This run uses the ASAP7 PDK with modified .lib files. The gates' delay, capacitance and power values were changed, so the results differ from those of the original ASAP7. The other PDK files (.lef, .gds, wire RC) are unchanged.

## config.mk

```make
export PLATFORM = asap7
export DESIGN_NAME = siwo_sequencer_flat
export DESIGN_NICKNAME = d
export VERILOG_FILES = /design/src/rtl/siwo_sequencer_if.sv /design/src/rtl/siwo_sequencer.sv /design/src/flat_wrapper.sv
export SDC_FILE = /design/constraint.sdc
export NUM_CORES = 1
export LEC_CHECK = 0
export BC_NLDM_LIB_FILES = /design/modified/asap7sc7p5t_AO_RVT_FF_nldm_211120.lib /design/modified/asap7sc7p5t_INVBUF_RVT_FF_nldm_220122.lib /design/modified/asap7sc7p5t_OA_RVT_FF_nldm_211120.lib /design/modified/asap7sc7p5t_SIMPLE_RVT_FF_nldm_211120.lib /design/modified/asap7sc7p5t_SEQ_RVT_FF_nldm_220123.lib
export BUFFER_PORTS_ARGS = -buffer_cell BUFx2_ASAP7_75t_R
export CORE_ASPECT_RATIO = 0.8
export CORE_MARGIN = 1
export CORE_UTILIZATION = 25
export CORNER = BC
export CTS_CLUSTER_SIZE = 30
export DETAILED_ROUTE_END_ITERATION = 10
export GPL_TIMING_DRIVEN = 0
export PLACE_DENSITY = 0.56
export SLEW_MARGIN = 20
export SYNTH_ARGS = -nofsm -noshare
export SYNTH_HDL_FRONTEND = slang
export SYNTH_SLANG_ARGS = --single-unit
export TNS_END_PERCENT = 1
```

## constraint.sdc

```tcl
# times in ps, capacitances in fF
create_clock -name _CLK -period 290 [get_ports _CLK]
set_clock_uncertainty 10 [all_clocks]
set_input_delay 43.5 -clock _CLK [delete_from_list [all_inputs] [get_ports _CLK]]
set_output_delay 43.5 -clock _CLK [all_outputs]
set_load 2 [all_outputs]
```

## src/rtl/siwo_sequencer_if.sv

```systemverilog
// Handshake bundle between the SIWO control side and the program sequencer.
// The breakpoint signals exist only when SIWO_SEQ_BREAKPOINT_EN is defined.
interface siwo_sequencer_if #(
    parameter int ADDR_WIDTH  = 10,
    parameter int COUNT_WIDTH = 16
);
    logic                   _start;
    logic                   _halt;
    logic                   _stall;
    logic                   _branchJump;
    logic                   _relative;
    logic [ADDR_WIDTH-1:0]  _destBranchJump;
`ifdef SIWO_SEQ_BREAKPOINT_EN
    logic                   _bpEnable;
    logic [ADDR_WIDTH-1:0]  _bpAddr;
`endif
    logic [ADDR_WIDTH-1:0]  pc;
    logic                   insnValid;
    logic                   running;
    logic                   done;
    logic [COUNT_WIDTH-1:0] insnCount;
    logic [COUNT_WIDTH-1:0] cycleCount;

    // Control side: drives requests, observes sequencer status.
    modport master (
`ifdef SIWO_SEQ_BREAKPOINT_EN
        output _bpEnable, _bpAddr,
`endif
        output _start, _halt, _stall, _branchJump, _relative, _destBranchJump,
        input  pc, insnValid, running, done, insnCount, cycleCount
    );

    modport slave (
`ifdef SIWO_SEQ_BREAKPOINT_EN
        input  _bpEnable, _bpAddr,
`endif
        input  _start, _halt, _stall, _branchJump, _relative, _destBranchJump,
        output pc, insnValid, running, done, insnCount, cycleCount
    );
endinterface

```

## src/rtl/siwo_sequencer.sv

```systemverilog
// Program sequencer: run/halt FSM, PC with absolute/relative branches, stall, and
// saturating retired/cycle counters. Optional breakpoint support: SIWO_SEQ_BREAKPOINT_EN.
module siwo_sequencer #(
    parameter int ADDR_WIDTH  = 10,
    parameter int COUNT_WIDTH = 16,
    parameter int START_ADDR  = 0
) (
    input logic                _CLK,
    input logic                _reset,
    siwo_sequencer_if.slave    bus
);
    localparam logic [ADDR_WIDTH-1:0] START_PC = ADDR_WIDTH'(START_ADDR);

    typedef enum logic [1:0] {
        S_IDLE   = 2'd0,
        S_RUN    = 2'd1,
        S_HALTED = 2'd2
`ifdef SIWO_SEQ_BREAKPOINT_EN
        ,S_PAUSED = 2'd3
`endif
    } state_t;

    state_t                 r_state;
    logic [ADDR_WIDTH-1:0]  r_pc;
    logic [COUNT_WIDTH-1:0] r_insn_count;
    logic [COUNT_WIDTH-1:0] r_cycle_count;

    logic [ADDR_WIDTH-1:0]  w_target;
    logic [COUNT_WIDTH-1:0] w_insn_inc;
    logic [COUNT_WIDTH-1:0] w_cycle_inc;
    logic                   w_running;
    logic                   w_bp_hit;

    // Offset is two's complement; modulo-2^ADDR_WIDTH addition handles negatives.
    assign w_target    = bus._relative ? (r_pc + bus._destBranchJump) : bus._destBranchJump;
    assign w_insn_inc  = (&r_insn_count)  ? r_insn_count  : r_insn_count  + 1'b1;
    assign w_cycle_inc = (&r_cycle_count) ? r_cycle_count : r_cycle_count + 1'b1;
    assign w_running   = (r_state == S_RUN);

`ifdef SIWO_SEQ_BREAKPOINT_EN
    // Set on resume so the instruction we paused on is allowed to execute once.
    logic r_bp_skip;
    assign w_bp_hit = w_running && !bus._stall && bus._bpEnable
                      && (r_pc == bus._bpAddr) && !r_bp_skip;
`else
    assign w_bp_hit = 1'b0;
`endif

    always_ff @(posedge _CLK) begin
        if (_reset) begin
            r_state       <= S_IDLE;
            r_pc          <= START_PC;
            r_insn_count  <= '0;
            r_cycle_count <= '0;
`ifdef SIWO_SEQ_BREAKPOINT_EN
            r_bp_skip     <= 1'b0;
`endif
        end else begin
            case (r_state)
                S_IDLE, S_HALTED: begin
                    if (bus._start) begin
                        r_state       <= S_RUN;
                        r_pc          <= START_PC;
                        r_insn_count  <= '0;
                        r_cycle_count <= '0;
`ifdef SIWO_SEQ_BREAKPOINT_EN
                        r_bp_skip     <= 1'b0;
`endif
                    end
                end
                S_RUN: begin
                    if (w_bp_hit) begin
`ifdef SIWO_SEQ_BREAKPOINT_EN
                        r_state <= S_PAUSED;
`endif
                    end else begin
                        r_cycle_count <= w_cycle_inc;
                        if (!bus._stall) begin
                            r_insn_count <= w_insn_inc;
`ifdef SIWO_SEQ_BREAKPOINT_EN
                            r_bp_skip    <= 1'b0;
`endif
                            if (bus._halt) begin
                                r_state <= S_HALTED;
                            end else if (bus._branchJump) begin
                                r_pc <= w_target;
                            end else begin
                                r_pc <= r_pc + 1'b1;
                            end
                        end
                    end
                end
`ifdef SIWO_SEQ_BREAKPOINT_EN
                S_PAUSED: begin
                    if (bus._start) begin
                        r_state   <= S_RUN;
                        r_bp_skip <= 1'b1;
                    end
                end
`endif
                default: r_state <= S_IDLE;
            endcase
        end
    end

    assign bus.pc         = r_pc;
    assign bus.running    = w_running;
    assign bus.done       = (r_state == S_HALTED);
    assign bus.insnValid  = w_running && !bus._stall && !w_bp_hit;
    assign bus.insnCount  = r_insn_count;
    assign bus.cycleCount = r_cycle_count;
endmodule
```

## src/flat_wrapper.sv

```systemverilog
// flat-port wrapper written by rule: the top's interface ports become plain ports
module siwo_sequencer_flat 
#(
    parameter int ADDR_WIDTH  = 10,
    parameter int COUNT_WIDTH = 16,
    parameter int START_ADDR  = 0
)
  (_CLK, _reset, bus__start, bus__halt, bus__stall, bus__branchJump, bus__relative, bus__destBranchJump, bus_pc, bus_insnValid, bus_running, bus_done, bus_insnCount, bus_cycleCount);
  siwo_sequencer_if #(.ADDR_WIDTH(ADDR_WIDTH), .COUNT_WIDTH(COUNT_WIDTH)) bus_i ();
  input logic _CLK;
  input logic _reset;
  input wire logic [$bits(bus_i._start)-1:0] bus__start;
  input wire logic [$bits(bus_i._halt)-1:0] bus__halt;
  input wire logic [$bits(bus_i._stall)-1:0] bus__stall;
  input wire logic [$bits(bus_i._branchJump)-1:0] bus__branchJump;
  input wire logic [$bits(bus_i._relative)-1:0] bus__relative;
  input wire logic [$bits(bus_i._destBranchJump)-1:0] bus__destBranchJump;
  output wire logic [$bits(bus_i.pc)-1:0] bus_pc;
  output wire logic [$bits(bus_i.insnValid)-1:0] bus_insnValid;
  output wire logic [$bits(bus_i.running)-1:0] bus_running;
  output wire logic [$bits(bus_i.done)-1:0] bus_done;
  output wire logic [$bits(bus_i.insnCount)-1:0] bus_insnCount;
  output wire logic [$bits(bus_i.cycleCount)-1:0] bus_cycleCount;
  assign bus_i._start = bus__start;
  assign bus_i._halt = bus__halt;
  assign bus_i._stall = bus__stall;
  assign bus_i._branchJump = bus__branchJump;
  assign bus_i._relative = bus__relative;
  assign bus_i._destBranchJump = bus__destBranchJump;
  assign bus_pc = bus_i.pc;
  assign bus_insnValid = bus_i.insnValid;
  assign bus_running = bus_i.running;
  assign bus_done = bus_i.done;
  assign bus_insnCount = bus_i.insnCount;
  assign bus_cycleCount = bus_i.cycleCount;
  siwo_sequencer #(.ADDR_WIDTH(ADDR_WIDTH), .COUNT_WIDTH(COUNT_WIDTH), .START_ADDR(START_ADDR)) u_core (._CLK(_CLK), ._reset(_reset), .bus(bus_i));
endmodule
```

## asap7_excerpts/config.mk

```make
# From asap7/config.mk (excerpt)
# The design's config.mk overrides what is set with ?=.
export DONT_USE_CELLS          = *x1p*_ASAP7* *xp*_ASAP7*
export DONT_USE_CELLS          += SDF* ICG*
export IO_PLACER_H             ?= M4
export IO_PLACER_V             ?= M5
export PLACE_DENSITY ?= 0.60
export MIN_ROUTING_LAYER       ?= M2
export MIN_CLK_ROUTING_LAYER   ?= M4
export MAX_ROUTING_LAYER       ?= M7
```

## asap7_excerpts/tech.lef

```lef
# From asap7/lef/asap7_tech_1x_201209.lef (excerpt)
LAYER M1
  TYPE ROUTING ;
  DIRECTION VERTICAL ;
  PITCH 0.036 ;
  WIDTH 0.018 ;
END M1
LAYER M2
  TYPE ROUTING ;
  DIRECTION HORIZONTAL ;
  WIDTH 0.018 ;
  PITCH 0.045 0.036 ;
END M2
LAYER M3
  TYPE ROUTING ;
  DIRECTION VERTICAL ;
  PITCH 0.036 ;
  WIDTH 0.018 ;
END M3
LAYER M4
  TYPE ROUTING ;
  DIRECTION HORIZONTAL ;
  PITCH 0.048 ;
  WIDTH 0.024 ;
END M4
LAYER M5
  TYPE ROUTING ;
  DIRECTION VERTICAL ;
  PITCH 0.048 ;
  WIDTH 0.024 ;
END M5
LAYER M6
  TYPE ROUTING ;
  DIRECTION HORIZONTAL ;
  PITCH 0.064 ;
  WIDTH 0.032 ;
END M6
LAYER M7
  TYPE ROUTING ;
  DIRECTION VERTICAL ;
  PITCH 0.064 ;
  WIDTH 0.032 ;
  TYPE ROUTING ;
  DIRECTION VERTICAL ;
END M7
# From asap7/lef/asap7sc7p5t_28_R_1x_220121a.lef (excerpt)
SITE asap7sc7p5t
  CLASS CORE ;
  SIZE 0.054 BY 0.270 ;
END asap7sc7p5t
```

## asap7_excerpts/setRC.tcl

```tcl
# From asap7/setRC.tcl (excerpt)
# kohm/um and fF/um, for estimates until the routed wires are extracted.
set_layer_rc -layer M2 -resistance 4.62311E-02 -capacitance 1.84542E-01
set_layer_rc -layer M3 -resistance 3.63251E-02 -capacitance 1.53955E-01
set_layer_rc -layer M4 -resistance 2.03083E-02 -capacitance 1.89434E-01
set_layer_rc -layer M5 -resistance 1.93005E-02 -capacitance 1.71593E-01
set_layer_rc -layer M6 -resistance 1.18619E-02 -capacitance 1.76146E-01
set_layer_rc -layer M7 -resistance 1.25311E-02 -capacitance 1.47030E-01
set_wire_rc -signal -resistance 3.23151E-02 -capacitance 1.73323E-01
set_wire_rc -clock -resistance 5.13971E-02 -capacitance 1.44549E-01
```

## asap7_excerpts/modified/cells.lib

```liberty
/* modified .lib (not the original values) */
/* Excerpt of the modified library that the flow read. Cells: for some kinds of gate, the type with
   the most instances after synthesis (run 1). It also covers part of the worst setup path after
   layout (run 1). Some of that path's arcs have their delay table, with only the index points near
   the path's slews and loads. Of an arc's conditions, only those that set its delay on the path are
   kept. The other tables are samples, cut to their first index points. Units and nominal
   conditions, the same in each file, are given once. Other cells, attributes and tables are
   omitted. */
/* /design/modified/asap7sc7p5t_AO_RVT_FF_nldm_211120.lib (modified) */
library (asap7sc7p5t_AO_RVT_FF_nldm_211120) {
  delay_model : table_lookup;
  capacitive_load_unit (1,ff);
  leakage_power_unit : "1pW";
  time_unit : "1ps";
  voltage_unit : "1V";
  nom_voltage : 0.77;
  lu_table_template (delay_template_7x7_x1) {
    variable_1 : input_net_transition;
    variable_2 : total_output_net_capacitance;
  }
  cell (AO21x1_ASAP7_75t_R) {
    area : 0.08748;
    leakage_power () {
      value : 198.477;
    }
    pin (Y) {
      direction : output;
      function : "(A1 * A2) + (B)";
      max_capacitance : 46.08;
    }
    pin (A1) {
      direction : input;
      capacitance : 0.539407;
    }
    pin (A2) {
      direction : input;
      capacitance : 0.551731;
    }
    pin (B) {
      direction : input;
      capacitance : 0.551983;
    }
  }
  cell (AOI21x1_ASAP7_75t_R) {
    area : 0.11664;
    pin (Y) {
      direction : output;
      function : "(!A1 * !B) + (!A2 * !B)";
      max_capacitance : 23.04;
      timing () {
        related_pin : "A1";
        timing_sense : negative_unate;
        timing_type : combinational;
        cell_rise (delay_template_7x7_x1) {
          index_1 ("5, 10");
          index_2 ("0.36, 0.72");
          values ( \
            "5.01324, 5.88367", \
            "5.80301, 6.77067" \
          );
        }
      }
    }
    pin (A1) {
      direction : input;
      capacitance : 1.07862;
    }
    pin (A2) {
      direction : input;
      capacitance : 0.9481;
    }
    pin (B) {
      direction : input;
      capacitance : 1.08021;
    }
  }
}
/* /design/modified/asap7sc7p5t_INVBUF_RVT_FF_nldm_220122.lib (modified) */
library (asap7sc7p5t_INVBUF_RVT_FF_nldm_211120) {
  lu_table_template (delay_template_7x7_x1) {
    variable_1 : input_net_transition;
    variable_2 : total_output_net_capacitance;
  }
  power_lut_template (power_template_7x7_x1) {
    variable_1 : input_transition_time;
    variable_2 : total_output_net_capacitance;
  }
  cell (BUFx2_ASAP7_75t_R) {
    area : 0.0729;
    leakage_power () {
      value : 211.358;
    }
    pin (Y) {
      direction : output;
      function : "A";
      max_capacitance : 92.16;
      timing () {
        related_pin : "A";
        timing_sense : positive_unate;
        timing_type : combinational;
        cell_fall (delay_template_7x7_x1) {
          index_1 ("5, 10, 20, 40");
          index_2 ("2.88, 5.76, 11.52");
          values ( \
            "18.7266, 23.3052, 31.6356", \
            "20.6941, 25.2376, 33.5654", \
            "24.4553, 29.002, 37.2792", \
            "30.316, 35.0177, 43.4036" \
          );
        }
      }
    }
    pin (A) {
      direction : input;
      capacitance : 0.403929;
    }
  }
  cell (INVx1_ASAP7_75t_R) {
    area : 0.04374;
    leakage_power () {
      value : 73.7126;
    }
    pin (Y) {
      direction : output;
      function : "!A";
      max_capacitance : 46.08;
      timing () {
        related_pin : "A";
        timing_sense : negative_unate;
        timing_type : combinational;
        cell_rise (delay_template_7x7_x1) {
          index_1 ("20, 40, 80");
          index_2 ("1.44, 2.88, 5.76");
          values ( \
            "8.7815, 12.2165, 17.9952", \
            "11.6935, 16.2949, 23.2625", \
            "15.8006, 21.9344, 31.3145" \
          );
        }
      }
      internal_power () {
        related_pin : "A";
        rise_power (power_template_7x7_x1) {
          index_1 ("5, 10, 20");
          index_2 ("0.72, 1.44");
          values ( \
            "0.198265, 0.204194", \
            "0.190895, 0.194464", \
            "0.193469, 0.194864" \
          );
        }
      }
    }
    pin (A) {
      direction : input;
      capacitance : 0.622182;
    }
  }
}
/* /design/modified/asap7sc7p5t_OA_RVT_FF_nldm_211120.lib (modified) */
library (asap7sc7p5t_OA_RVT_FF_nldm_211120) {
  lu_table_template (delay_template_7x7_x1) {
    variable_1 : input_net_transition;
    variable_2 : total_output_net_capacitance;
  }
  cell (OAI21x1_ASAP7_75t_R) {
    area : 0.11664;
    leakage_power () {
      value : 130.952;
    }
    pin (Y) {
      direction : output;
      function : "(!A1 * !A2) + (!B)";
      max_capacitance : 46.08;
      timing () {
        related_pin : "A1";
        timing_sense : negative_unate;
        timing_type : combinational;
        cell_rise (delay_template_7x7_x1) {
          index_1 ("5, 10, 20");
          index_2 ("0.72, 1.44");
          values ( \
            "7.09041, 8.87224", \
            "8.49045, 10.2443", \
            "10.827, 12.9963" \
          );
        }
      }
    }
    pin (A1) {
      direction : input;
      capacitance : 0.892231;
    }
    pin (A2) {
      direction : input;
      capacitance : 0.776822;
    }
    pin (B) {
      direction : input;
      capacitance : 0.992801;
    }
  }
}
/* /design/modified/asap7sc7p5t_SIMPLE_RVT_FF_nldm_211120.lib (modified) */
library (asap7sc7p5t_SIMPLE_RVT_FF_nldm_250407) {
  lu_table_template (delay_template_7x7) {
    variable_1 : input_net_transition;
    variable_2 : total_output_net_capacitance;
  }
  power_lut_template (power_template_7x7) {
    variable_1 : input_transition_time;
    variable_2 : total_output_net_capacitance;
  }
  cell (AND2x2_ASAP7_75t_R) {
    area : 0.08748;
    cell_leakage_power : 123.376;
    leakage_power () {
      value : 123.376;
    }
    pin (Y) {
      direction : output;
      function : "(A * B)";
      max_capacitance : 92.16;
    }
    pin (A) {
      direction : input;
      capacitance : 0.537251;
    }
    pin (B) {
      direction : input;
      capacitance : 0.54816;
    }
  }
  cell (AND5x1_ASAP7_75t_R) {
    area : 0.11664;
    pin (Y) {
      direction : output;
      function : "(A * B * C * D * E)";
      max_capacitance : 368.64;
      timing () {
        related_pin : "E";
        timing_sense : positive_unate;
        timing_type : combinational;
        cell_fall (delay_template_7x7) {
          index_1 ("5, 10");
          index_2 ("5.76, 11.52");
          values ( \
            "40.2747, 59.0155", \
            "42.6409, 61.4019" \
          );
        }
      }
    }
    pin (A) {
      direction : input;
      capacitance : 0.537492;
    }
    pin (B) {
      direction : input;
      capacitance : 0.494987;
    }
    pin (C) {
      direction : input;
      capacitance : 0.493645;
    }
    pin (D) {
      direction : input;
      capacitance : 0.493339;
    }
    pin (E) {
      direction : input;
      capacitance : 0.532385;
    }
  }
  cell (MAJx2_ASAP7_75t_R) {
    area : 0.13122;
    cell_leakage_power : 340.224;
    leakage_power () {
      value : 340.224;
    }
    pin (Y) {
      direction : output;
      function : "(A * B) + (A * C) + (B * C)";
      max_capacitance : 92.16;
      timing () {
        related_pin : "B";
        timing_sense : positive_unate;
        timing_type : combinational;
        when : "(A * !C)";
        cell_fall (delay_template_7x7) {
          index_1 ("10, 20, 40");
          index_2 ("1.44, 2.88");
          values ( \
            "27.6885, 30.8813", \
            "31.3721, 34.5576", \
            "38.0431, 41.342" \
          );
        }
      }
    }
    pin (A) {
      direction : input;
      capacitance : 0.646887;
    }
    pin (B) {
      direction : input;
      capacitance : 1.22569;
    }
    pin (C) {
      direction : input;
      capacitance : 1.05552;
    }
  }
  cell (NAND2x1_ASAP7_75t_R) {
    area : 0.08748;
    cell_leakage_power : 110.264;
    leakage_power () {
      value : 110.264;
    }
    pin (Y) {
      direction : output;
      function : "(!A) + (!B)";
      max_capacitance : 46.08;
      timing () {
        related_pin : "A";
        timing_sense : negative_unate;
        timing_type : combinational;
        cell_rise (delay_template_7x7) {
          index_1 ("5, 10");
          index_2 ("0.72, 1.44");
          values ( \
            "7.98759, 10.0499", \
            "9.6758, 11.7504" \
          );
        }
      }
    }
    pin (A) {
      direction : input;
      capacitance : 0.971082;
    }
    pin (B) {
      direction : input;
      capacitance : 0.972495;
    }
  }
  cell (NOR2x1_ASAP7_75t_R) {
    area : 0.08748;
    cell_leakage_power : 88.076;
    leakage_power () {
      value : 88.076;
    }
    pin (Y) {
      direction : output;
      function : "(!A * !B)";
      max_capacitance : 46.08;
      timing () {
        related_pin : "A";
        timing_sense : negative_unate;
        timing_type : combinational;
        cell_rise (delay_template_7x7) {
          index_1 ("5, 10, 20");
          index_2 ("0.72, 1.44");
          values ( \
            "6.58985, 8.42458", \
            "7.77353, 9.66682", \
            "9.29849, 11.5558" \
          );
        }
      }
    }
    pin (A) {
      direction : input;
      capacitance : 0.91513;
    }
    pin (B) {
      direction : input;
      capacitance : 0.92752;
    }
  }
  cell (OR3x1_ASAP7_75t_R) {
    area : 0.08748;
    cell_leakage_power : 179.104;
    leakage_power () {
      value : 179.104;
    }
    pin (Y) {
      direction : output;
      function : "(A) + (B) + (C)";
      max_capacitance : 46.08;
    }
    pin (A) {
      direction : input;
      capacitance : 0.529493;
    }
    pin (B) {
      direction : input;
      capacitance : 0.496681;
    }
    pin (C) {
      direction : input;
      capacitance : 0.523477;
    }
  }
  cell (OR4x1_ASAP7_75t_R) {
    area : 0.10206;
    pin (Y) {
      direction : output;
      function : "(A) + (B) + (C) + (D)";
      max_capacitance : 46.08;
      timing () {
        related_pin : "B";
        timing_sense : positive_unate;
        timing_type : combinational;
        cell_fall (delay_template_7x7) {
          index_1 ("5, 10");
          index_2 ("0.72, 1.44");
          values ( \
            "28.0102, 31.4123", \
            "29.1292, 32.5223" \
          );
        }
      }
    }
    pin (A) {
      direction : input;
      capacitance : 0.532113;
    }
    pin (B) {
      direction : input;
      capacitance : 0.497052;
    }
    pin (C) {
      direction : input;
      capacitance : 0.495991;
    }
    pin (D) {
      direction : input;
      capacitance : 0.510659;
    }
  }
  cell (XNOR2x2_ASAP7_75t_R) {
    area : 0.16038;
    cell_leakage_power : 183.694;
    leakage_power () {
      value : 183.694;
    }
    pin (Y) {
      direction : output;
      function : "(A * B) + (!A * !B)";
      max_capacitance : 92.16;
      timing () {
        related_pin : "A";
        timing_sense : non_unate;
        timing_type : combinational;
        cell_rise (delay_template_7x7) {
          index_1 ("5, 10");
          index_2 ("1.44, 2.88");
          values ( \
            "20.1132, 22.3126", \
            "21.234, 23.4386" \
          );
        }
      }
      internal_power () {
        related_pin : "B";
        rise_power (power_template_7x7) {
          index_1 ("5, 10, 20");
          index_2 ("1.44, 2.88, 5.76");
          values ( \
            "0.93532, 0.95008, 0.962607", \
            "0.926385, 0.940262, 0.953555", \
            "0.920968, 0.935123, 0.94854" \
          );
        }
      }
    }
    pin (A) {
      direction : input;
      capacitance : 0.941549;
    }
    pin (B) {
      direction : input;
      capacitance : 0.882476;
    }
  }
}
/* /design/modified/asap7sc7p5t_SEQ_RVT_FF_nldm_220123.lib (modified) */
library (asap7sc7p5t_SEQ_RVT_FF_nldm_220123) {
  lu_table_template (delay_template_7x7) {
    variable_1 : input_net_transition;
    variable_2 : total_output_net_capacitance;
  }
  power_lut_template (passive_power_template_7x1) {
    variable_1 : input_transition_time;
  }
  cell (DFFHQNx1_ASAP7_75t_R) {
    area : 0.2916;
    leakage_power () {
      value : 388.801;
    }
    pin (QN) {
      direction : output;
      function : "IQN";
      max_capacitance : 46.08;
      timing () {
        related_pin : "CLK";
        timing_sense : non_unate;
        timing_type : rising_edge;
        cell_fall (delay_template_7x7) {
          index_1 ("5, 10, 20, 40");
          index_2 ("0.72, 1.44");
          values ( \
            "41.5651, 46.1678", \
            "43.5323, 48.1391", \
            "47.0347, 51.6427", \
            "52.1072, 56.701" \
          );
        }
      }
    }
    pin (CLK) {
      direction : input;
      capacitance : 0.349747;
      internal_power () {
        when : "(!D * !QN)";
        fall_power (passive_power_template_7x1) {
          index_1 ("5, 10");
          values ( \
            "0.554753, 0.550275" \
          );
        }
      }
    }
    pin (D) {
      direction : input;
      capacitance : 0.416305;
    }
    ff (IQN,IQNN) {
      clocked_on : "CLK";
      next_state : "!D";
    }
  }
}
```

(results with the modified .lib)
# ---- Word-level counts from Yosys, hierarchy flattened
# Cells that the tools add are included.
dict set report totals {
  word_cells 43
  out_inout_bits 45
  reg_bits 44
}
dict set report classes {
  mux 16
  addsub 4
  reduce_logical 11
  eq_ne 8
}
# op count
set op_table {}
lappend op_table {{16-bit 2-to-1 mux} 4}
lappend op_table {{16-bit case mux with 2 select lines} 2}
lappend op_table {{10-bit 2-to-1 mux} 5}
lappend op_table {{16-bit by 1-bit adder with 16-bit output (second input constant)} 2}
lappend op_table {{16-bit AND reduction} 2}
lappend op_table {{10-bit case mux with 2 select lines} 1}
lappend op_table {{2-bit inequality test (second input constant)} 6}
lappend op_table {{10-bit by 1-bit adder with 10-bit output (second input constant)} 1}
lappend op_table {{10-bit adder} 1}
lappend op_table {{4-bit AND reduction} 2}
lappend op_table {{2-bit 2-to-1 mux} 3}
lappend op_table {{3-bit AND reduction} 2}
lappend op_table {{2-bit case mux with 2 select lines} 1}
lappend op_table {{2-bit by 1-bit == test with 1-bit output (second input constant)} 1}
lappend op_table {{2-bit == test (second input constant)} 1}
lappend op_table {{2-bit logical NOT} 1}
lappend op_table {{2-bit nonzero test} 1}
lappend op_table {{2-bit OR reduction} 1}
lappend op_table {{1-bit logical AND} 1}
lappend op_table {{1-bit logical NOT} 1}

# ---- Logic depth before layout (Yosys ltp)
# Gate-level depths: netlist (run 1).
dict set report depth {
  depth_word 6
  depth_mapped 10
}

# ---- Least setup slack after synthesis (run 1)
# OpenSTA, ideal clock, no wires.
dict set report synth_timing {
  kind {flip-flop to flip-flop}
  start {register u_core.r_cycle_count[7] (netlist: u_core.bus.cycleCount[7])}
  end {register u_core.r_cycle_count[6] (netlist: u_core.bus.cycleCount[6])}
  path_stages_with_launch 9
  t_arrival_ps 252.3
  setup_ps 19.5
  n_path_buf 1
  required_time_ps 260.5
  slack_ps 8.2
  path_cell_list {DFFHQNx1 -> BUFx6f -> OR5x1 -> OR3x2 -> OAI22x1 -> OR5x2 -> OR3x2 -> XNOR2x1 -> AND2x4}
}
dict set report synth_via {
  elab_chain_len 3
}
# item line
set synth_rtl {}
lappend synth_rtl {{from (decl)} siwo_sequencer.sv:26} ;# logic [COUNT_WIDTH-1:0] r_cycle_count;
lappend synth_rtl {{from (signal assigned)} siwo_sequencer.sv:77} ;# r_cycle_count <= w_cycle_inc;
lappend synth_rtl {{16-bit AND reduction} siwo_sequencer.sv:37} ;# assign w_cycle_inc = (&r_cycle_count) ? r_cycle_count : r_cycle_count + 1'b1;
lappend synth_rtl {{2-bit inequality test (no line)} n/a}
lappend synth_rtl {{3-bit AND reduction (no line)} n/a}
# No other way between the ends.
# A chain may end at the register's enable or synchronous reset.

# ---- Worst setup path in the final report (run 1)
dict set report layout_timing {
  start {register u_core.r_pc[0] (netlist: u_core.bus.pc[0])}
  end {register u_core.r_pc[4] (netlist: u_core.bus.pc[4])}
}
dict set report layout_via {
  elab_chain_len 6
}
# item line
set layout_rtl {}
lappend layout_rtl {{from (decl)} siwo_sequencer.sv:24} ;# logic [ADDR_WIDTH-1:0] r_pc;
lappend layout_rtl {{from (signal assigned)} siwo_sequencer.sv:86} ;# r_pc <= w_target;
lappend layout_rtl {{from (signal assigned)} siwo_sequencer.sv:88} ;# r_pc <= r_pc + 1'b1;
lappend layout_rtl {{10-bit adder} siwo_sequencer.sv:35} ;# assign w_target = bus._relative ? (r_pc + bus._destBranchJump) : bus._destBranchJump;
lappend layout_rtl {{10-bit 2-to-1 mux} siwo_sequencer.sv:35}
lappend layout_rtl {{10-bit 2-to-1 mux (*)} siwo_sequencer.sv:85} ;# end else if (bus._branchJump) begin
lappend layout_rtl {{10-bit 2-to-1 mux (*)} siwo_sequencer.sv:83} ;# if (bus._halt) begin
lappend layout_rtl {{10-bit 2-to-1 mux (*)} siwo_sequencer.sv:78} ;# if (!bus._stall) begin
lappend layout_rtl {{10-bit case mux with 2 select lines (*)} siwo_sequencer.sv:59} ;# case (r_state)
# Every way passes the cells marked *; elsewhere a longest branch is shown, timed or not. The select of a mux whose other input is x is not followed.

# ---- The excerpt's cells in the synthesized netlist (run 1)
# cell_type count area_um2
set synth_cell_usage {}
lappend synth_cell_usage {INVx1 63 2.756}
lappend synth_cell_usage {DFFHQNx1 44 12.830}
lappend synth_cell_usage {OR3x1 25 2.187}
lappend synth_cell_usage {BUFx2 23 1.677}
lappend synth_cell_usage {NAND2x1 20 1.750}
lappend synth_cell_usage {AND2x2 19 1.662}
lappend synth_cell_usage {OAI21x1 18 2.100}
lappend synth_cell_usage {AO21x1 17 1.487}
lappend synth_cell_usage {XNOR2x2 16 2.566}
lappend synth_cell_usage {AOI21x1 14 1.633}
lappend synth_cell_usage {NOR2x1 10 0.875}
lappend synth_cell_usage {OR4x1 9 0.919}
lappend synth_cell_usage {MAJx2 3 0.394}
lappend synth_cell_usage {AND5x1 1 0.117}
lappend synth_cell_usage {{other types (27)} 120 14.434}
lappend synth_cell_usage {{all cells} 402 47.385}

# ---- Cell delays on the worst setup path of the routed design (run 1)
# Extracted parasitics: loads include the wires, and delays are computed at the effective capacitance, not at the whole load.
dict set report layout_path_start {
  kind {flip-flop to flip-flop}
  launch_clk_at_ps 47.7
}
# cell_type pins edges wire_delay_in_ps input_transition_ps fanout load_cap_fF arc_delay_ps
set layout_path_arcs {}
lappend layout_path_arcs {DFFHQNx1 CLK->QN rise->fall 0.0 17.9 1 0.44 44.5}
lappend layout_path_arcs {BUFx2 A->Y fall->fall 0.0 14.1 7 5.36 25.8}
lappend layout_path_arcs {INVx1 A->Y fall->rise 0.8 20.9 4 2.40 11.2}
lappend layout_path_arcs {AND2x2 A->Y rise->rise 0.1 14.7 1 1.79 23.7}
lappend layout_path_arcs {FAx1 CI->CON rise->fall 0.1 13.2 2 2.28 25.1}
lappend layout_path_arcs {MAJx2 B->Y fall->fall 0.1 39.3 2 1.48 37.9}
lappend layout_path_arcs {AO21x1 B->Y fall->fall 0.2 11.9 1 0.65 13.7}
lappend layout_path_arcs {AND5x1 E->Y fall->fall 0.1 6.1 1 0.62 24.1}
lappend layout_path_arcs {OR4x1 B->Y fall->fall 0.1 8.8 2 1.38 31.9}
lappend layout_path_arcs {AO21x1 B->Y fall->fall 0.1 16.3 1 1.13 15.6}
lappend layout_path_arcs {AOI21x1 A1->Y fall->rise 0.1 8.2 1 0.46 5.8}
dict set report layout_capture {
  t_arrival_ps 308.7
  required_time_ps 317.3
  slack_ps 8.6
}

(results with the modified .lib)
==> results.toml, run 1 <==
[sta]
fin_worst_hold_slack_ps = 10.81
tightest_slew_ps = 52.29
fin_crit_sh_pct = 97.05
slew_viol_final = 0
rsz0062_at_grt = "false"
setup_viol = 0
hold_viol = 0
max_clock_freq_mhz = 3553
maxSlewHeadroom_pct = 83.66
post-route-min-period_ps = 281.4

[global_routing]
gr-total-overflow = 0
grt_pass1_wl_um = 1685
grt_usage_pct = 5.175
grt_pass1_vias = 3499
grt_max_degree = 14

[detailed_routing]
antenna_left = 0
route.m3.wl_um = 481
vias = 3715
m2Wirelength_um = 497
wl_m4_um = 69
vias_per_cell = 6.622
wirelength_um = 1075
drc = 0
highest_layer = "M5"
drtPass1Iterations = 2
drt_iter0_markers = 69
wl_per_cell_um = 1.916

[cells_and_area]
area_delta_synth_final_pct = 16.55
fillers = 890
finalNonFillerCells = 561
diodes = 0
drive_above_1_share_pct = 40.76
num-nets-final = 489
fin_area_um2 = 55.23

[synth]
syn_area_um2 = 47.39
synth_cell_types = 41
synth_top_area_share_pct = 27.08
synth_area_leaders = "DFFHQNx1 27%, INVx1 5.8%, XNOR2x2 5.4%"
synth_area_per_cell_um2 = 0.1179
syn_inst = 402
ys_seq_area_share_pct = 27.08
syn_nets = 420
yosysTopAreaCell = "DFFHQNx1"
synthFlopType = "DFFHQNx1"
async_flop_share_pct = 0
ys_seq_elements = 44
yosys_warnings = 1

[clocking]
htree_levels = 2
clk_pin_slew_worst_paths_ps = 18
clock_sinks = 44
cts_buffer_depth = 2
insertion_delay_ps = 49
cts_tree = "built"
cts-root-buf = "BUFx4"
numCtsBuffers = 5

[worst_hold_path]
min-delay-start = "bus__stall"
hp-class = "primary input to flip-flop"

[die]
design.core.area_um2 = 186.3
row_count = 45
die_area_um2 = 248.9
io_pins = 62
start_util_pct = 25.43
fp.dieH_um = 14.31
die_x_um = 17.39

[worst_setup_path]
cp-start-kind = "flip-flop"
worstPathMaxFanout = 7
cp-end-kind = "flip-flop"
worstSetupStartpoint = "u_core.bus.pc[0]"
crit_type = "flip-flop to flip-flop"
reg2reg_from = "u_core.bus.pc[0]"
crit_arrival_ps = 309
cp.required_ps = 317

[flow_run]
maxCapViolCount = 0

[status]
status = "completed"

[placement]
dpl-instance-area_um2 = 54.09
portBuffers = 56
hpwlAfterDp_um = 837.4
dp_cells = 548
gp_congestion = 0.5431

[power]
p_leak_nw = 73.79
powerDensity_nw_per_um2 = 6495
ir_worst_vdd_v = 0.001671
per-layer routing:
| metal | GRT usage, % | vias up |
|---|---|---|
| M7 | 0 | - |
| M5 | 1.086 | 0 |
| M1 | - | 1504 |
| M2 | 12.69 | 2025 |
| M6 | 0 | 0 |
| M3 | 9.411 | 144 |
| M4 | 2.050 | 42 |
flip-flops by register name, summed over array words and instances, names as in the netlist:
| name | count |
|---|---|
| u_core.r_state | 2 |
| u_core.bus.insnCount | 16 |
| u_core.bus.cycleCount | 16 |
| u_core.bus.pc | 10 |
Yosys cell counts (2+ instances only):
cell type and number:
NOR2x1 10, OAI22x1 7, OA31x2 2, OR5x1 7, AOI211x1 8, DFFHQNx1 44, AND2x4 2, AO22x1 3
NAND2x1 20, AOI22x1 2, BUFx3 5, NOR3x1 3, XNOR2x2 16, OR2x2 11, AOI21x1 14, OR4x1 9
AND4x1 3, BUFx2 23, MAJx2 3, AND2x2 19, AO21x1 17, INVx1 63, AND3x1 18, AND3x2 2
AO32x1 5, OR3x2 2, OR3x1 25, OR3x4 2, OA211x2 9, XOR2x2 5, OA22x2 4, OAI21x1 18
OA21x2 13
cells by family after synthesis:
group	count (synthesis)	synth area share, %
adder cells (fa/ha/maj)	4	1.262
flip-flops	44	27.08
AND/OR/NAND/NOR	136	27.14
buffers and inverters	93	10.71
XOR/XNOR	22	7.477
AO/OA/AOI/OAI	103	26.34
cell type report:
type                            count  area [µm²]  area share (%)
Timing Repair Buffer               62       4.578           8.289
Inverter                           64       2.814           5.095
Clock inverter                      2      0.1166          0.2112
Buffer                             29       2.274           4.118
Sequential cell                    44       12.83           23.23
Multi-Input combinational cell    265       29.48           53.38
Clock buffer                        5      0.5103          0.9240
Tap cell                           90       2.624           4.752
final timing paths:
check                                  end  cells after the start  slack, ps
setup / recovery          u_core.bus.pc[4]                     10          9
hold / removal           u_core.r_state[0]                      3         11
setup reg to reg          u_core.bus.pc[4]                     10          9
hold reg to reg   u_core.bus.insnCount[15]                      1         34
repair_timing:
item                                    CTS  global route
endpoints found under the setup margin    1             4
resized for setup                         0             1
pin swaps                                 1             0
setup buffers                             2             2
cloned                                    0             0
hold endpoints to repair                  0             2
hold buffers                              0             2
cells in the final DEF (no fill, tap or decap), types with 2 or more instances in the layout:
cell type | netlist | routed
BUFx2 | 23 | 80
INVx1 | 63 | 63
DFFHQNx1 | 44 | 44
OR3x1 | 25 | 25
NAND2x1 | 20 | 20
AND2x2 | 19 | 19
AND3x1 | 18 | 18
OAI21x1 | 18 | 18
AO21x1 | 17 | 17
XNOR2x2 | 16 | 16
AOI21x1 | 14 | 14
OA21x2 | 13 | 13
OR2x2 | 11 | 11
BUFx3 | 5 | 10
NOR2x1 | 10 | 10
OR4x1 | 9 | 9
OA211x2 | 9 | 9
AOI211x1 | 8 | 8
OR5x1 | 7 | 7
OAI22x1 | 7 | 7
XOR2x2 | 5 | 5
AO32x1 | 5 | 5
BUFx4 | 0 | 5
OA22x2 | 4 | 4
INVx2 | 1 | 3
MAJx2 | 3 | 3
AO22x1 | 3 | 3
NOR3x1 | 3 | 3
AND4x1 | 3 | 3
OR3x2 | 2 | 2
AND2x4 | 2 | 2
AOI22x1 | 2 | 2
OA31x2 | 2 | 2
AND3x2 | 2 | 2
OR3x4 | 2 | 2
where the power goes:
group / internal (mW) / switching [mW]
Clock: 0.0349 / 0.0584
Sequential: 0.176 / 0.00127
Combinational: 0.0367 / 0.0516
critical path: stages (launching register included):
cell and delay [ps]:
DFFHQNx1 45, BUFx2 26, INVx1 11, AND2x2 24, FAx1 25, MAJx2 38
AO21x1 14, AND5x1 24, OR4x1 32, AO21x1 16, AOI21x1 6
through the flow:
step	worst slack, ps	utilization (%)	total power, mW	setup TNS (ps)
6_report	8.558	29.64	0.3587	0
5_1_grt	1.168	29.64	0.3752	0
4_1_cts	6.250	29.46	0.3624	0
3_5_place_dp	-6.976	29.03	0.2696	-7.557
3_3_place_gp	-5.369	29.03	0.2684	-5.369
2_1_floorplan	8.181	-	0.2525	0
(Power assumes the default switching activity.)
==> inputs of run 2 (changes only) <==
--- a/config.mk
+++ b/config.mk
@@ -9,12 +9,13 @@
 export BUFFER_PORTS_ARGS = -buffer_cell BUFx2_ASAP7_75t_R
 export CORE_ASPECT_RATIO = 0.8
 export CORE_MARGIN = 1
-export CORE_UTILIZATION = 25
+export CORE_UTILIZATION = 50
 export CORNER = BC
 export CTS_CLUSTER_SIZE = 30
 export DETAILED_ROUTE_END_ITERATION = 10
 export GPL_TIMING_DRIVEN = 0
-export PLACE_DENSITY = 0.56
+export PLACE_DENSITY = 0.87
+export SETUP_SLACK_MARGIN = 40.0
 export SLEW_MARGIN = 20
 export SYNTH_ARGS = -nofsm -noshare
 export SYNTH_HDL_FRONTEND = slang
(results with the modified .lib)
==> run 2 against run 1 <==
Compared with the run above: die area decreased by 45%; power decreased by 1.6%; first-iteration DRC count decreased by 5.8%; sequential cell count unchanged; worst setup slack improved by 26 ps; via count increased by 4.5%; sequential power about the same; register-to-register slack improved by 27 ps; clock-buffer cell count unchanged; largest power group unchanged; non-clock buffer count increased by 25.
==> results.toml, run 2 (synthesis gave the netlist of run 1 again) <==
[clocking]
clock_sinks = 44
cts_tree = "built"
numCtsBuffers = 5
cts-root-buf = "BUFx4"
cts_buffer_depth = 2
insertion_delay_ps = 47
clk_pin_slew_worst_paths_ps = 17
htree_levels = 2

[worst_setup_path]
rr_worst_depth = 8
cp.required_ps = 237
r2r-end = "u_core.bus.cycleCount[6]"
reg2reg_from = "u_core.bus.cycleCount[7]"
crit_arrival_ps = 202
crit_type = "flip-flop to output pin"
cp-start-kind = "flip-flop"
reg2reg_slack_ps = 35
worstPathMaxFanout = 10
cp-end-kind = "output pin"

[worst_hold_path]
hp-class = "primary input to flip-flop"
worst_hold_path.endpoint = "u_core.r_state[0]"
min-delay-start = "_reset"
hold_path_depth = 3

[sta]
maxSlewHeadroom_pct = 83.03
max_clock_freq_mhz = 3916
rsz0062_at_grt = "true"
fin_crit_sh_pct = 88.05
setup_tns_ps = 0
post-route-min-period_ps = 255.3
post-route-worst-setup-slack_ps = 34.67
hold_viol = 0
slew_viol_final = 0
tightest_slew_ps = 54.30
setup_viol = 0

[placement]
pre_cts_slack_ps = 0.5586
portBuffers = 56
gp_congestion = 0.5789
hpwlAfterDp_um = 732.6
dp_cells = 520

[power]
power.switching_mw = 0.1047
powerDensity_nw_per_um2 = 6201
p_leak_nw = 83.96
pwr-share-seq_pct = 50.2
combinationalPowerShare_pct = 26.1
clockPowerShare_pct = 23.7
p_total_mw = 0.3529
sw_frac_of_total_pct = 29.67
ir_worst_vdd_v = 0.003790
p_int_mw = 0.2481

[die]
design.core.area_um2 = 90.85
die_area_um2 = 137.9
io_pins = 62
fp.dieH_um = 10.71
start_util_pct = 52.16
die_x_um = 12.88
row_count = 31

[cells_and_area]
mostFrequentLayoutCells = "76 x BUFx2, 62 x INVx1, 44 x DFFHQNx1"
final_common_cell = "BUFx2"
diodes = 0
finalNonFillerCells = 556
drive_above_1_share_pct = 43.93
fillers = 473
area_delta_synth_final_pct = 20.09
num-nets-final = 514

[global_routing]
grt_pass1_wl_um = 1601
grt_max_degree = 12
grt_usage_pct = 8.727
gr-total-overflow = 0
grt_pass1_vias = 3608

[detailed_routing]
antenna_left = 0
vias = 3884
wl_per_cell_um = 1.764
drtPass1Iterations = 4
vias_per_cell = 6.986
drc = 0
wirelength_um = 981
drt_iter0_markers = 65

[flow_run]
maxCapViolCount = 0

[status]
status = "completed"
## run 2: changes by cell type in the layout (fill, tap and decap cells not counted), sizes merged
cell	change
BUF	+25
INV	-2
## run 2: worst max path at each step
stage	startpoint	to	slack, ps	cells past startpoint
2_1_floorplan	u_core.bus.cycleCount[0]	u_core.bus.cycleCount[6]	14	8
3_3_place_gp	u_core.bus.cycleCount[0]	u_core.bus.cycleCount[6]	3	8
3_5_place_dp	u_core.bus.cycleCount[0]	u_core.bus.cycleCount[6]	0.6	8
4_1_cts	u_core.bus.pc[0]	u_core.bus.pc[4]	33	10
5_1_grt	u_core.bus.insnCount[5]	u_core.bus.insnCount[13]	28	6
6_report	u_core.r_state[0]	bus_running	35	6
## run 2: power by group through the flow
| stage | Combinational [mW] | Sequential [mW] | Clock [mW] |
|---|---|---|---|
| final | 0.0920 | 0.177 | 0.0836 |
| after global routing | 0.0963 | 0.177 | 0.0902 |
| after CTS | 0.0900 | 0.177 | 0.0840 |
| after detailed placement | 0.0836 | 0.184 | 0 |
| after global placement | 0.0823 | 0.184 | 0 |
| after floorplan | 0.0686 | 0.184 | 0 |
## run 2: routing by layer
layer | vias up | track usage, % | wire, µm
M7 | - | 0 | 0
M6 | 0 | 0 | 0
M5 | 0 | 1.603 | 27
M4 | 41 | 2.589 | 97
M3 | 241 | 17.34 | 464
M2 | 2050 | 20.71 | 391
M1 | 1552 | - | -
## run 2: final cells by class
type                    count  area (µm²)  area share [%]
multi-input cells         265       29.60           52.01
flip-flops and latches     44       12.83           22.55
repair buffers             87       6.853           12.04
inverters                  64       2.829           4.971
plain buffers              29       2.479           4.356
well taps                  62       1.808           3.177
clock buffers               5      0.5103          0.8967
## run 2: stage by stage
stage               instance area (µm²)  util (%)  hold WS (ps)
floorplan                         47.40         -         32.07
global placement                  53.29     58.66         33.36
detailed placement                53.29     58.66         34.00
CTS                               55.91     61.55         2.796
global route                      56.91     62.64         3.227
finish                            56.91     62.64         3.427
## run 2: timing repair
item                       in CTS  in global routing
hold buffers                    0                  0
gates cloned                    0                  0
resized for setup              11                  1
setup endpoints to repair      23                 24
pin swaps                      14                 14
setup buffers                  20                 11
## run 2: worst max-delay path: stages (launching register included)
cell and delay, ps:
DFFHQNx1 49, BUFx6f 20, INVx2 6, NAND2x2 14, INVx1 16, BUFx6f 24, BUFx2 22
==> inputs of run 3 (changes only) <==
--- a/config.mk
+++ b/config.mk
@@ -7,14 +7,16 @@
 export LEC_CHECK = 0
 export BC_NLDM_LIB_FILES = /design/modified/asap7sc7p5t_AO_RVT_FF_nldm_211120.lib /design/modified/asap7sc7p5t_INVBUF_RVT_FF_nldm_220122.lib /design/modified/asap7sc7p5t_OA_RVT_FF_nldm_211120.lib /design/modified/asap7sc7p5t_SIMPLE_RVT_FF_nldm_211120.lib /design/modified/asap7sc7p5t_SEQ_RVT_FF_nldm_220123.lib
 export BUFFER_PORTS_ARGS = -buffer_cell BUFx2_ASAP7_75t_R
+export CELL_PAD_IN_SITES_DETAIL_PLACEMENT = 0
+export CELL_PAD_IN_SITES_GLOBAL_PLACEMENT = 1
 export CORE_ASPECT_RATIO = 0.8
 export CORE_MARGIN = 1
-export CORE_UTILIZATION = 50
+export CORE_UTILIZATION = 40
 export CORNER = BC
 export CTS_CLUSTER_SIZE = 30
 export DETAILED_ROUTE_END_ITERATION = 10
 export GPL_TIMING_DRIVEN = 0
-export PLACE_DENSITY = 0.87
+export PLACE_DENSITY = 0.89
 export SETUP_SLACK_MARGIN = 40.0
 export SLEW_MARGIN = 20
 export SYNTH_ARGS = -nofsm -noshare
(results with the modified .lib)
==> run 3 against run 2 <==
Compared with the run above: via count decreased by 0.31%; core utilization decreased by 12 points; largest cell class unchanged; clock power increased by 28%; global-route usage decreased by 1.3 points; power increased by 7.4%; combinational power increased by 2.8%; fmax increased by 0.27%; final cell count increased by 2.3%; highest routed layer unchanged.
==> results.toml, run 3 (synthesis gave the netlist of run 1 again) <==
[detailed_routing]
antenna_left = 0
route.m3.wl_um = 460
wirelength_um = 1013
vias = 3872
highest_layer = "M5"
drtPass1Iterations = 2
wl_m4_um = 86
drt_iter0_markers = 63
wl_per_cell_um = 1.780
m2Wirelength_um = 437
drc = 0
vias_per_cell = 6.805

[placement]
hpwlAfterDp_um = 750.7
pre_cts_slack_ps = 0.6244
dpl-instance-area_um2 = 53.52
gp_congestion = 0.5513
portBuffers = 56

[sta]
fin_worst_hold_slack_ps = 0.9469
fin_crit_sh_pct = 87.81
hold_viol = 0
maxSlewHeadroom_pct = 83.32
rsz0062_at_grt = "true"
post-route-min-period_ps = 254.6
setup_tns_ps = 0
setup_viol = 0
tightest_slew_ps = 53.38
post-route-worst-setup-slack_ps = 35.36
max_clock_freq_mhz = 3927
slew_viol_final = 0

[die]
io_pins = 62
fp.dieH_um = 11.73
start_util_pct = 41.45
die_x_um = 14.17
die_area_um2 = 166.2
design.core.area_um2 = 114.3
row_count = 35

[global_routing]
gr-total-overflow = 0
grt_pass1_wl_um = 1635
grt_max_degree = 14
grt_usage_pct = 7.462
grt_pass1_vias = 3610

[power]
combinationalPowerShare_pct = 25.0
ir_worst_vdd_v = 0.001793
p_leak_nw = 85.42
clockPowerShare_pct = 28.3
powerDensity_nw_per_um2 = 6566
pwr-share-seq_pct = 46.8
p_int_mw = 0.2674
power.switching_mw = 0.1115
sw_frac_of_total_pct = 29.42

[cells_and_area]
area_delta_synth_final_pct = 21.78
fin_area_um2 = 57.71
fillers = 631
drive_above_1_share_pct = 44.69
num-nets-final = 516
mostFrequentLayoutCells = "77 x BUFx2, 61 x INVx1, 44 x DFFHQNx1"
diodes = 0
final_common_cell = "BUFx2"

[worst_setup_path]
crit_top_cell = "OR3x2"
cpPeakStageDelay_ps = 48
crit_type = "flip-flop to flip-flop"
cp-start-kind = "flip-flop"
cp.required_ps = 321
crit_slowest_cell = "DFFHQNx1"
cp-end-kind = "flip-flop"
worstPathMaxFanout = 4
path_cells = "BUFx6f > OR5x1 > OR3x2 > OAI22x1 > OR5x2 > OR3x2 > XNOR2x1 > AND2x4"
crit_arrival_ps = 286

[clocking]
cts_buffer_depth = 2
clock_sinks = 44
insertion_delay_ps = 48
cts-root-buf = "BUFx4"
numCtsBuffers = 5
clk_pin_slew_worst_paths_ps = 19
htree_levels = 2
postCtsHoldBufs = 0
cts_tree = "built"

[flow_run]
maxCapViolCount = 0

[status]
status = "completed"

[worst_hold_path]
hp-class = "primary input to flip-flop"
-- run 3: worst max-delay path: cells and delay by family (launching register included) --
kind,cells,cell delay [ps]
xor+xnor,1,16
simple gates,5,138
compound gates,1,15
buf+inv,1,19
flops,1,48
-- run 3: what timing repair did --
| item | CTS | global route |
|---|---|---|
| endpoints found under the hold margin | 0 | 0 |
| gates resized for setup | 11 | 2 |
| pin swaps | 14 | 11 |
| setup buffers | 20 | 13 |
| endpoints found under the setup margin | 23 | 24 |
-- run 3: worst paths after layout --
check,endpoint,slack (ps),from,cells past startpoint
max,u_core.bus.cycleCount[6],35,u_core.bus.cycleCount[0],8
min,u_core.r_state[0],0.9,_reset,3
max reg2reg,u_core.bus.cycleCount[6],35,u_core.bus.cycleCount[0],8
min reg2reg,u_core.bus.cycleCount[15],35,u_core.bus.cycleCount[15],1
-- run 3: power groups by stage --
stage | clock, mW | sequential (mW) | combinational, mW
6_report | 0.107 | 0.177 | 0.0946
5_1_grt | 0.114 | 0.177 | 0.0995
4_1_cts | 0.108 | 0.177 | 0.0913
3_5_place_dp | 0 | 0.184 | 0.0842
3_3_place_gp | 0 | 0.184 | 0.0831
2_1_floorplan | 0 | 0.184 | 0.0686
-- run 3: area by class of cell --
cell class,instances,area (µm²),share of cell area (%)
Timing Repair Buffer,89,6.969,12.08
Multi-Input combinational cell,265,29.66,51.39
Clock buffer,7,0.7582,1.314
Tap cell,70,2.041,3.537
Sequential cell,44,12.83,22.23
Inverter,64,2.843,4.927
Clock inverter,1,0.07290,0.1263
Buffer,29,2.537,4.396
-- run 3: per-layer routing --
metal / up-vias / track usage, %
M1: 1559 / -
M2: 2077 / 18.15
M3: 194 / 14.22
M4: 42 / 2.507
M5: 0 / 1.447
M6: 0 / 0
M7: - / 0
-- run 3: per-stage QoR --
stage	util, %	cells	power, mW
floorplan	-	402	0.2526
finish	50.48	569	0.3789
CTS	49.43	556	0.3769
detailed placement	46.82	528	0.2684
global placement	46.82	528	0.2673
global route	50.48	569	0.3910
